===== src/rtl/msg_rr_arb_3_to_1.sv =====
// rtl/msg_rr_arb_3_to_1.sv - registered 3:1 round-robin message arbiter with bounded burst
// Optional per-source grant counters are enabled by defining MSG_RR_ARB_STATS_EN.
module msg_rr_arb_3_to_1 #(
  parameter int BITWIDTH  = 5,
  parameter int MAX_BURST = 4
) (
  input  logic                sys_clk,
  input  logic                rst,
  input  logic [2:0]          in_valid,
  input  logic [BITWIDTH-1:0] in_data_0,
  input  logic [BITWIDTH-1:0] in_data_1,
  input  logic [BITWIDTH-1:0] in_data_2,
  output logic [2:0]          in_ready,
  output logic                out_valid,
  output logic [BITWIDTH-1:0] out_data,
  input  logic                out_ready,
  output logic [2:0]          out_src
`ifdef MSG_RR_ARB_STATS_EN
  ,
  input  logic                stats_clr,
  output logic [15:0]         grant_cnt_0,
  output logic [15:0]         grant_cnt_1,
  output logic [15:0]         grant_cnt_2
`endif
);

  localparam int CW = $clog2(MAX_BURST + 1);
  localparam logic [CW-1:0] MAX_B = CW'(MAX_BURST);

  logic [1:0]          rr_ptr;
  logic [1:0]          last_src;
  logic [CW-1:0]       burst_cnt;
  logic [2:0]          grant;
  logic [1:0]          grant_idx;
  logic [1:0]          ptr_inc;
  logic [CW-1:0]       burst_next;
  logic [BITWIDTH-1:0] mux_word;
  logic                load;
  logic                xfer;
  logic                others_valid;

  // Rotating priority search starting at rr_ptr.
  always_comb begin
    grant = 3'b000;
    case (rr_ptr)
      2'd1: begin
        if (in_valid[1])      grant = 3'b010;
        else if (in_valid[2]) grant = 3'b100;
        else if (in_valid[0]) grant = 3'b001;
      end
      2'd2: begin
        if (in_valid[2])      grant = 3'b100;
        else if (in_valid[0]) grant = 3'b001;
        else if (in_valid[1]) grant = 3'b010;
      end
      default: begin
        if (in_valid[0])      grant = 3'b001;
        else if (in_valid[1]) grant = 3'b010;
        else if (in_valid[2]) grant = 3'b100;
      end
    endcase
  end

  always_comb begin
    grant_idx = 2'd0;
    if (grant[1]) grant_idx = 2'd1;
    if (grant[2]) grant_idx = 2'd2;
  end

  assign ptr_inc      = (grant_idx == 2'd2) ? 2'd0 : grant_idx + 2'd1;
  assign burst_next   = (grant_idx == last_src) ? burst_cnt + 1'b1 : {{(CW-1){1'b0}}, 1'b1};
  assign others_valid = |(in_valid & ~grant);

  // Reset gates ready so no source sees a handshake that the reset discards.
  assign load     = ~out_valid | out_ready;
  assign in_ready = grant & {3{load & ~rst}};
  assign xfer     = |(in_valid & in_ready);

  assign mux_word = (in_data_0 & {BITWIDTH{grant[0]}})
                  ^ (in_data_1 & {BITWIDTH{grant[1]}})
                  ^ (in_data_2 & {BITWIDTH{grant[2]}});

  always_ff @(posedge sys_clk) begin
    if (rst) begin
      out_valid <= 1'b0;
      out_data  <= '0;
      out_src   <= 3'b000;
      rr_ptr    <= 2'd0;
      burst_cnt <= '0;
      last_src  <= 2'd0;
    end else begin
      if (load) begin
        if (|grant) begin
          out_data  <= mux_word;
          out_src   <= grant;
          out_valid <= 1'b1;
        end else begin
          out_valid <= 1'b0;
        end
      end
      if (xfer) begin
        last_src <= grant_idx;
        // Burst exhausted or nobody else waiting: hand priority to the next source.
        if ((burst_next == MAX_B) || !others_valid) begin
          rr_ptr    <= ptr_inc;
          burst_cnt <= '0;
        end else begin
          rr_ptr    <= grant_idx;
          burst_cnt <= burst_next;
        end
      end
    end
  end

`ifdef MSG_RR_ARB_STATS_EN
  always_ff @(posedge sys_clk) begin
    if (rst || stats_clr) begin
      grant_cnt_0 <= '0;
      grant_cnt_1 <= '0;
      grant_cnt_2 <= '0;
    end else if (xfer) begin
      if (grant[0] && grant_cnt_0 != 16'hFFFF) grant_cnt_0 <= grant_cnt_0 + 16'd1;
      if (grant[1] && grant_cnt_1 != 16'hFFFF) grant_cnt_1 <= grant_cnt_1 + 16'd1;
      if (grant[2] && grant_cnt_2 != 16'hFFFF) grant_cnt_2 <= grant_cnt_2 + 16'd1;
    end
  end
`endif

endmodule


===== config.mk =====
export PLATFORM = ihp-sg13g2
export DESIGN_NAME = msg_rr_arb_3_to_1
export DESIGN_NICKNAME = d
export VERILOG_FILES = /design/src/rtl/msg_rr_arb_3_to_1.sv
export SDC_FILE = /design/constraint.sdc
export NUM_CORES = 1
export LEC_CHECK = 0
export BUFFER_PORTS_ARGS = -buffer_cell sg13g2_buf_4
export CAP_MARGIN = 25
export CORE_MARGIN = 24
export CORE_UTILIZATION = 42
export DETAILED_ROUTE_END_ITERATION = 10
export PLACE_DENSITY_LB_ADDON = 0.2
export SLEW_MARGIN = 20
export SYNTH_ARGS = -nofsm -noshare
export SYNTH_HDL_FRONTEND = slang
export SYNTH_SLANG_ARGS = --single-unit

===== constraint.sdc =====
create_clock -name sys_clk -period 2.3 [get_ports sys_clk]
set_clock_uncertainty 0.05 [all_clocks]
set_input_delay 0.345 -clock sys_clk [delete_from_list [all_inputs] [get_ports sys_clk]]
set_output_delay 0.345 -clock sys_clk [all_outputs]
set_load 0.01 [all_outputs]

Word-level counts from Yosys, hierarchy flattened:

Cells that the tools add are included.

* add/sub/neg operators: 2
* eq/ne operators: 5
* multiplexer cells: 17
* bitwise operators: 13
* reduce and logical (&&, ||, !) cells: 6

Operator list (count)
* 3-bit 2-to-1 mux: 8
* 5-bit AND: 3
* 2-bit 2-to-1 mux: 5
* 5-bit bitwise XOR: 2
* 3-bit AND: 3
* 3-bit OR reduction: 3
* 3-bit case mux with 2 select lines: 1
* 2-bit equality test (second input constant): 2
* 3-bit by 1-bit adder with 3-bit output (second input constant): 1
* 3-bit equality test (second input constant): 1
* 1-bit 2-to-1 mux: 3
* 3-bit inverter: 1
* 2-bit by 1-bit adder with 2-bit output (second input constant): 1
* 2-bit by 1-bit equality test with 1-bit output (second input constant): 1
* 2-bit equality test: 1
* 1-bit inverter: 2
* 2-bit AND reduction: 1
* 1-bit AND: 1
* 1-bit zero test: 1
* 1-bit logical OR: 1
* 1-bit OR: 1

* register bits after elaboration: 16
* bits of input ports: 21
* output and inout port bits: 12

Longest topological paths before layout:

Gate-level depths: netlist of the first run.

* depth in word-level cells: 11
* gate-level depth with buffers: 7
* gate-level depth less buffers: 6

Least setup slack after synthesis of the first run:

OpenSTA, ideal clock, no wires.

* kind: input to output
* from: input in_valid[2]
* to: output in_ready[1]
* arrival time: 0.936 ns
* setup slack: 0.969 ns
* stages on the path: 6
* path buffers: 1
* cells stage by stage: nor2b_1 -> o21ai_1 -> and3_1 -> buf_1 -> inv_1 -> nor2_1

* longest elaborated chain between the ends: 3

Ends and longest elaborated chain
* start, declared: RTL line 9 `input logic [2:0] in_valid,`
* 3-bit 2-to-1 mux: RTL line 52 `if (in_valid[2]) grant = 3'b100;`
* 3-bit case mux with 2 select lines: RTL line 45 `case (rr_ptr)`
* 3-bit AND: RTL line 76 `assign in_ready = grant & {3{load & ~rst}};`
* end, declared: RTL line 13 `output logic [2:0] in_ready,`

Every way passes these cells.

Final worst setup path of the first run:

* from: register rr_ptr[0]
* to: output in_ready[1]

* longest elaborated chain between the ends: 3
* elaborated cells on any way between the ends: 4
* those cells by class: eq/ne (2); mux (1); bitwise (1)

Ends and longest elaborated chain
* start, declared: RTL line 30 `logic [1:0] rr_ptr;`
* start signal, assigned: RTL line 105 `rr_ptr <= ptr_inc;`
* start signal, assigned: RTL line 108 `rr_ptr <= grant_idx;`
* 2-bit equality test or 2-bit by 1-bit equality test with 1-bit output (tied branches): RTL line 45
* 3-bit case mux with 2 select lines *: RTL line 45
* 3-bit AND *: RTL line 76

Mark *: on every way between the ends. The rest lies on a longest branch, timed or not.

==> run summary, run 1 <==
Initial Util: 0.450
hold-fix buffers at CTS: 0
clock power share: 0.165
CP Launch Type: register
critical path class: register to output port
clock tree buffer depth: 2
worst path buffer plus inverter count: 2
first-pass GRT wire length: 6620 um
fillcell total: 215
RSZ-0062 raised after global routing: false
row count: 16
post-cts resize count: 0
Metal2 WL: 2430 um
Least-Margin Pin Slew: 0.406 ns
Die Y: 113 um
Pint: 0.000498 W
max-slew violation count: 0
synthesized flop and latch total: 16
Post-CTS Setup Inserts: 0
CTS sink count: 16
I/O pins: 33
P_sw: 0.000127 W
part of the power in registers: 0.655
die area: 12700 sq um
Synth Cell Area: 1760 sq um
Port Buffer Count: 32
First-pass DRT Iterations: 4
FMAX: 618 MHz
combinational power share: 0.180
first-iteration detailed-routing DRC count: 106
min-delay worst type: register to register
hold_ws: 0.228 ns
non-filler cells in the finished layout: 175
DR WL/cell: 23.8 um
Final Wtd Congestion: 0.521
Syn Area/Cell: 14.6 sq um
vias: 1012
largest net degree at the start of global routing: 9
Final Hold Vio Count: 0
Die W: 113 um
Slowest cell on crit path: dfrbpq_1
Leak: 109 nW
layout cell share with drive strength beyond 1: 0.229
initial antenna violation count: 0
placed insts: 170
pre-CTS WS: 0.717 ns
final WL: 4170 um
Power Dens Cells: 261 nW/um^2
Setup WS post-layout: 0.683 ns
Via density: 5.78
CP max stage delay: 0.26 ns
Synth warnings: 1
Final TNS setup: 0 ns
maxcap violations: 0
clock transition at the registers of the reported paths: 0.05 ns
minimum clock period: 1.62 ns
final antenna diode count: 0
routed wl Metal4: 107 um
top sig layer: Metal4
Peak supply drop: 0.00187 V
Total GRT Usage: 0.0484
post-route clock period utilization: 0.703
H-tree levels: 2
WP data arrival: 1.22 ns
clock latency at the later pin of the worst-skew pair: 0.18 ns
grt ovf: 0
Nets: 198
CTS tree: built
Rel. slew slack: 0.838
Metal3 WL: 1630 um
number of global-route vias before repair: 1034
Pwr Total: 0.000625 W
net switching fraction of the power: 0.202
# setup viols final: 0
CP Capture Type: output port
core area: 3920 sq um
antenna-violating nets left: 0
DP Wirelength: 3470 um
max-fanout violation count: 0
Clk Tree Root Cell: buf_2
crit path cell chain: nor2b_1 -> o21ai_1 -> and3_1 -> inv_1 -> nor2_1 -> buf_4
CP max FO: 8
CTS buffer count: 5
post-synthesis sequential area ratio: 0.445
drc violations: 0
Area Overhead vs Synth: 35.9%
Synth Instances: 121
n_taps: 0
Data required, critical path: 1.90 ns
slack of the worst reg-to-reg path: 1.02 ns
Yosys cell types: 25
outcome: finished, final reports clean
family with the most delay on the worst path: simple AND/OR/NAND/NOR gates
-- flip-flops by register name, indices dropped and copies added, names as in the netlist --
register,flops
burst_cnt,3
last_src,2
out_data,5
out_src,3
out_valid,1
rr_ptr,2
-- cells by family after synthesis --
family,after synthesis,synth area share
flip-flops,16,0.445
AO/OA/AOI/OAI,44,0.253
XOR/XNOR,1,0.00823
AND/OR/NAND/NOR,46,0.247
buffers and inverters,13,0.0432
other,1,0.00412
-- cells in the final DEF (no fill, tap or decap), types with 4 or more instances in the layout --
| cell | count |
|---|---|
| inv_1 | 10 |
| buf_1 | 5 |
| buf_2 | 5 |
| nor2_1 | 6 |
| tiehi | 16 |
| a21o_1 | 7 |
| dfrbpq_1 | 16 |
| a21oi_1 | 18 |
| nor2b_1 | 6 |
| nand2b_1 | 5 |
| a22oi_1 | 6 |
| nor3_1 | 4 |
| buf_4 | 32 |
| o21ai_1 | 11 |
| nand2_1 | 8 |
-- power groups by stage --
stage	Combinational, W	Sequential, W	Clock (W)
global route	0.000125	0.000411	0.000116
CTS	0.000113	0.000409	0.000104
detailed placement	0.000113	0.000415	0
global placement	0.000110	0.000414	0
finish	0.000113	0.000409	0.000103
floorplan	0.0000546	0.000414	0
-- final timing paths --
| path | startpoint | end | depth (start not counted) |
|---|---|---|---|
| setup / recovery | rr_ptr[0] | in_ready[1] | 6 |
| hold / removal | burst_cnt[2] | burst_cnt[2] | 2 |
| setup reg to reg | rr_ptr[0] | rr_ptr[1] | 6 |
| hold reg to reg | burst_cnt[2] | burst_cnt[2] | 2 |
-- area by class of cell --
| class | instances | area (sq um) | area share |
|---|---|---|---|
| clock buffers | 5 | 45.4 | 0.0189 |
| flip-flops and latches | 16 | 784 | 0.327 |
| tie cells | 16 | 116 | 0.0484 |
| inverters | 10 | 54.4 | 0.0227 |
| repair buffers | 37 | 501 | 0.209 |
| multi-input cells | 91 | 896 | 0.374 |
-- Yosys cell counts --
library cell	n	area share
or4_2	1	0.0093
buf_1	3	0.012
xnor2_1	1	0.0082
nor4_1	1	0.0062
nor2_1	6	0.025
nand2_1	8	0.033
a21oi_2	1	0.0082
a21oi_1	18	0.093
nand3_1	3	0.015
a221oi_1	1	0.0082
tiehi	1	0.0041
dfrbpq_1	16	0.44
nand4_1	3	0.019
nor4_2	1	0.012
o21ai_1	11	0.057
and3_1	3	0.022
or2_1	2	0.010
nand2b_1	5	0.026
a21o_1	7	0.050
and2_1	2	0.010
nor2b_1	6	0.031
or4_1	1	0.0082
nor3_1	4	0.021
a22oi_1	6	0.037
inv_1	10	0.031
-- metrics by stage --
step           area (sq um)  utilization
2_1_floorplan          1870            -
3_3_place_gp           2350        0.600
3_5_place_dp           2350        0.600
4_1_cts                2400        0.612
5_1_grt                2400        0.612
6_report               2400        0.612
-- worst min-delay path: stages, from the launching register on --
cell and delay [ns]:
dfrbpq_1 0.18, nand2_1 0.03, a21oi_1 0.03
-- routing by layer --
layer / GRT usage / vias up
Metal2: 0.131 / 450
Metal5: 0 / -
Metal1: - / 536
Metal3: 0.0687 / 26
Metal4: 0.00152 / 0
Power figures use the tool's default switching activity.
==> run 2: changes to the inputs <==
- clock period: 2.3 -> 1.5 ns (I/O delays scaled with it)
==> run summary, run 2 (synthesized netlist as in run 1, its figures left out) <==
core area: 3920 sq um (unchanged)
Nets: 202 (+2.0%)
Reg with most FFs: out_data
first-iteration detailed-routing DRC count: 82 (-23%)
initial antenna violation count: 0 (unchanged)
P_sw: 0.000200 W (+58%)
final antenna diode count: 0 (unchanged)
First-pass DRT Iterations: 4 (unchanged)
n_taps: 0 (unchanged)
Initial Util: 0.450 (unchanged)
CTS buffer count: 5 (unchanged)
Hold Startpoint: rst
Final TNS setup: 0 ns (unchanged)
Post-Route Utilization: 0.620 (+0.00833)
layout cell share with drive strength beyond 1: 0.235 (+0.00607)
crit path cell chain: nand2b_1 -> a21o_1 -> a21oi_2 -> nor2b_1 -> buf_4
minimum clock period: 1.39 ns
outcome: finished, final reports clean
maxcap violations: 0 (unchanged)
grt ovf: 0 (unchanged)
row count: 16 (unchanged)
antenna-violating nets left: 0 (unchanged)
min-delay worst type: input port to register
max-fanout violation count: 0 (unchanged)
fillcell total: 225 (+4.7%)
Leak: 105 nW (-3.1%)
Clk Tree Root Cell: buf_2
CP Capture Type: output port
net switching fraction of the power: 0.206 (+0.00389)
first-pass GRT wire length: 6590 um (-0.54%)
# setup viols final: 0 (unchanged)
clock latency at the later pin of the worst-skew pair: 0.19 ns (about the same)
Rel. slew slack: 0.890 (+0.0517)
Total GRT Usage: 0.0494 (+0.000987)
Peak supply drop: 0.00237 V (+27%)
worst path buffer plus inverter count: 1 (-1)
Via density: 5.77 (-0.30%)
part of the power in registers: 0.649 (-0.006)
hold-fix buffers at CTS: 0 (unchanged)
H-tree levels: 2 (unchanged)
Pwr Total: 0.000967 W (+55%)
Worst Setup SP: rr_ptr[0]
post-route clock period utilization: 0.929
worst r2r src: rr_ptr[0]
vias: 1032 (+2.0%)
Power Dens Cells: 398 nW/um^2 (+53%)
Area Overhead vs Synth: 37.8%
DR WL/cell: 24.5 um (+2.8%)
FMAX: 718 MHz
max-slew violation count: 0 (unchanged)
Final Hold Vio Count: 0 (unchanged)
max FFs per register: 5 (unchanged)
Final Wtd Congestion: 0.536 (+3.0%)
most frequent cells in the layout: buf_4, a21oi_1, dfrbpq_1, tiehi, o21ai_1
CTS sink count: 16 (unchanged)
drc violations: 0 (unchanged)
Slowest cell on crit path: dfrbpq_1
Port Buffer Count: 32 (unchanged)
WP data arrival: 1.12 ns (-0.10 ns)
RSZ-0062 raised after global routing: false
clock power share: 0.166 (about the same)
combinational power share: 0.184 (+0.004)
CP max FO: 7 (-1)
Pint: 0.000767 W (+54%)
Data required, critical path: 1.22 ns (-0.68 ns)
CP Launch Type: register
final WL: 4390 um (+5.2%)
CTS tree: built
I/O pins: 33 (unchanged)
clock transition at the registers of the reported paths: 0.06 ns (about the same)
family with the most delay on the worst path: compound AO/OA/AOI/OAI gates
commonest non-fill, non-tap cell in the layout: buf_4
Regs by FF count: out_data x5, burst_cnt x3, out_src x3
Die W: 113 um (unchanged)
die area: 12700 sq um (unchanged)
number of global-route vias before repair: 998 (-3.5%)
Least-Margin Pin Slew: 0.277 ns (-0.130 ns)
clock tree buffer depth: 2 (unchanged)
Die Y: 113 um (unchanged)
CP max stage delay: 0.26 ns (about the same)
largest net degree at the start of global routing: 9 (unchanged)
critical path class: register to output port
DP Wirelength: 3680 um (+6.1%)
run 2: through the flow:
stage	worst slack (ns)	std cells	hold WS, ns	instance area, sq um
final	0.107	179	0.132	2430
after global routing	0.00612	179	0.110	2430
after CTS	0.0114	177	0.129	2410
after detailed placement	0.111	172	0.226	2370
after global placement	0.175	172	0.212	2370
after floorplan	0.317	136	0.197	1870
run 2: worst reg2reg max path, stage delays in order, from the launching register on:
cell and delay, ns:
dfrbpq_1 0.26, nand2b_1 0.11, a21o_1 0.15, a21oi_2 0.12, xnor2_1 0.25, nand4_1 0.16
a21oi_1 0.10
run 2: layout make-up:
type                    count  area [sq um]  area share
multi-input cells          91           900       0.370
flip-flops and latches     16           784       0.323
repair buffers             41           530       0.218
tie cells                  16           116      0.0478
inverters                  10          54.4      0.0224
clock buffers               5          45.4      0.0187
run 2: final timing paths:
check                           slack [ns]      endpoint  cells after the start
worst min-delay path                  0.13    out_src[2]                      2
worst max-delay path                  0.11   in_ready[2]                      5
worst min register to register        0.24  burst_cnt[2]                      2
worst max register to register        0.16  burst_cnt[2]                      6
run 2: what timing repair did:
item                       CTS  global route
setup endpoints to repair    0             2
setup buffers                0             2
resized for setup            0             2
run 2: power by group through the flow:
| stage | combinational (W) | sequential (W) | clock (W) |
|---|---|---|---|
| after detailed placement | 0.000174 | 0.000636 | 0 |
| after global routing | 0.000197 | 0.000630 | 0.000179 |
| final | 0.000178 | 0.000628 | 0.000161 |
| after CTS | 0.000175 | 0.000628 | 0.000163 |
| after global placement | 0.000170 | 0.000634 | 0 |
| after floorplan | 0.0000836 | 0.000635 | 0 |
run 2: per-layer routing:
layer | up-vias | track usage | wire length (um)
Metal3 | 38 | 0.0661 | 1620
Metal5 | - | 0 | 0
Metal4 | 0 | 0.00190 | 189
Metal2 | 446 | 0.139 | 2580
Metal1 | 548 | - | -
==> run 3: changes to the inputs <==
- ABC_AREA: default -> 1
- TNS_END_PERCENT: default -> 100
==> run summary, run 3 <==
Main synth FF type: dfrbpq_1
synthesized flop and latch total: 16 (unchanged)
First-pass DRT Iterations: 4 (unchanged)
Worst R2R End: out_data[1]
Final Wtd Congestion: 0.500 (-6.8%)
Final Instance Area: 2410 sq um (-0.60%)
Synth Instances: 126 (+4.1%)
Setup WS post-layout: 0.0956 ns (-0.0110 ns)
max FFs per register: 5 (unchanged)
Worst R2R Path Depth: 9 (+3)
commonest non-fill, non-tap cell in the layout: buf_4
Synth warnings: 1 (unchanged)
Peak supply drop: 0.00185 V (-22%)
family with the most delay on the worst path: simple AND/OR/NAND/NOR gates
Hold Path Depth: 2 (unchanged)
n_taps: 0 (unchanged)
placed cell areas: 2320 sq um (-1.8%)
post-route clock period utilization: 0.936 (+0.00733)
Hold Startpoint: rst
hold-fix buffers at CTS: 0 (unchanged)
Slowest cell on crit path: dfrbpq_1
Yosys cell types: 22 (-12%)
Worst Setup SP: rr_ptr[1]
H-tree levels: 2 (unchanged)
grt ovf: 0 (unchanged)
most frequent cells in the layout: buf_4, nand2_1, dfrbpq_1, tiehi, nand3_1
min-delay worst type: input port to register
Area Overhead vs Synth: 37.6% (about the same)
crit path cell chain: inv_2 -> nand2_2 -> nand3_1 -> nand2_2 -> inv_1 -> nor2_1 -> buf_4
fillcell total: 201 (-11%)
CTS sink count: 16 (unchanged)
FMAX: 712 MHz (-0.78%)
CTS tree: built
DP Wirelength: 3520 um (-4.2%)
Port Buffer Count: 32 (unchanged)
# setup viols final: 0 (unchanged)
first-pass GRT wire length: 6530 um (-0.88%)
Synth area leader: dfrbpq_1
Syn Area/Cell: 13.9 sq um (-4.5%)
Reg with most FFs: out_data
clock transition at the registers of the reported paths: 0.05 ns (about the same)
Pwr Total: 0.00101 W (+4.0%)
Via density: 5.26 (-8.8%)
pre-CTS WS: 0.149 ns (+0.0383 ns)
layout cell share with drive strength beyond 1: 0.321 (+0.0860)
top post-synthesis cells by area: dfrbpq_1, nand2_1, nand3_1, nand2_2, a21oi_1
critical path class: register to output port
antenna-violating nets left: 0 (unchanged)
Final Hold Vio Count: 0 (unchanged)
CP max stage delay: 0.24 ns (-0.02 ns)
Power Dens Cells: 416 nW/um^2 (+4.6%)
slack of the worst reg-to-reg path: 0.13 ns (-0.03 ns)
max-fanout violation count: 0 (unchanged)
drc violations: 0 (unchanged)
DR WL/cell: 22.5 um (-8.0%)
final antenna diode count: 0 (unchanged)
Hold Crit Endpoint: out_data[3]
CP Launch Type: register
final WL: 4150 um (-5.4%)
post-synth top area share: 0.447 (+0.00225)
worst path buffer plus inverter count: 3 (+2)
CP Capture Type: output port
Clk Tree Root Cell: buf_2
clock latency at the later pin of the worst-skew pair: 0.19 ns (about the same)
core area: 3890 sq um (-0.74%)
die area: 12700 sq um (-0.29%)
Rel. slew slack: 0.920 (+0.0302)
placed insts: 175 (+1.7%)
row count: 16 (unchanged)
cell with the most instances after synthesis: nand2_1
Regs by FF count: out_data x5, burst_cnt x3, out_src x3
Least-Margin Pin Slew: 0.201 ns (-0.0758 ns)
worst r2r src: rr_ptr[1]
first-iteration detailed-routing DRC count: 50 (-39%)
Synth Cell Area: 1750 sq um (-0.51%)
max-slew violation count: 0 (unchanged)
Nets: 207 (+2.5%)
hold_ws: 0.130 ns (-0.00203 ns)
Die Y: 113 um (-0.15%)
Die W: 113 um (-0.15%)
non-filler cells in the finished layout: 184 (+2.8%)
post-synthesis sequential area ratio: 0.447 (+0.00225)
CP most frequent cell: nand2_2
largest net degree at the start of global routing: 9 (unchanged)
outcome: finished, final reports clean
minimum clock period: 1.40 ns (+0.0110 ns)
initial antenna violation count: 0 (unchanged)
maxcap violations: 0 (unchanged)
CP max FO: 7 (unchanged)
Post-synth top cells: nand2_1, dfrbpq_1, nand3_1
Total GRT Usage: 0.0492 (-0.000264)
I/O pins: 33 (unchanged)
Initial Util: 0.451 (+0.00103)
WP data arrival: 1.13 ns (about the same)
clock tree buffer depth: 2 (unchanged)
CTS buffer count: 5 (unchanged)
number of global-route vias before repair: 1012 (+1.4%)
vias: 968 (-6.2%)
Data required, critical path: 1.22 ns (about the same)
Leak: 109 nW (+3.5%)
==> run 3: cell types whose count changed after synthesis, sizes merged, moves of 3 or more <==
cell / change
a21o: -7
a21oi: -6
a221oi: +3
a22oi: -5
and3: -3
inv: +4
nand2: +23
nand2b: -3
nand3: +12
nor2: +7
o21ai: -5
==> run 3: worst max path at each step <==
stage,endpoint,cells past startpoint
global route,in_ready[0],7
detailed placement,out_data[1],9
finish,in_ready[0],7
floorplan,out_data[2],10
CTS,in_ready[2],6
global placement,burst_cnt[1],10
==> run 3: timing repair <==
item | CTS | global route
setup buffers | 0 | 4
gates resized for setup | 0 | 3
setup endpoints to repair | 0 | 4
==> run 3: logic make-up after synthesis <==
group / Yosys count / synth area share
flip-flops: 16 / 0.447
other: 1 / 0.00414
AO/OA/AOI/OAI: 24 / 0.141
buffers and inverters: 16 / 0.0672
AND/OR/NAND/NOR: 69 / 0.341
==> run 3: routing by layer <==
layer   GRT usage  up-vias  wire, um
Metal1          -      529         -
Metal2      0.137      423      2400
Metal3     0.0681       16      1640
Metal4          0        0       109
Metal5          0        -         0
==> run 3: area by class of cell <==
type                    instances  area (sq um)  area share
multi-input cells              93           853       0.353
flip-flops and latches         16           784       0.325
repair buffers                 40           532       0.220
tie cells                      16           116      0.0481
inverters                      14          85.3      0.0353
clock buffers                   5          45.4      0.0188
==> run 3: stage by stage <==
| stage | utilization | setup TNS, ns |
|---|---|---|
| after global placement | 0.597 | 0 |
| after CTS | 0.609 | 0 |
| final | 0.621 | 0 |
| after floorplan | - | 0 |
| after detailed placement | 0.597 | 0 |
| after global routing | 0.621 | -0.0402 |
==> run 3: power breakdown <==
| group | switching, W | internal (W) |
|---|---|---|
| combinational | 0.000112 | 0.0000995 |
| sequential | 0.0000155 | 0.000618 |
| clock | 0.0000939 | 0.0000659 |
==> run 3: worst register-to-register path, stage by stage (launching register included) <==
cell and delay (ns):
dfrbpq_1 0.24, inv_2 0.05, nand2_2 0.04, nand3_1 0.19, nand2_2 0.15, nor2_2 0.08
nor2b_2 0.11, buf_1 0.17, o21ai_1 0.09, a21oi_1 0.08
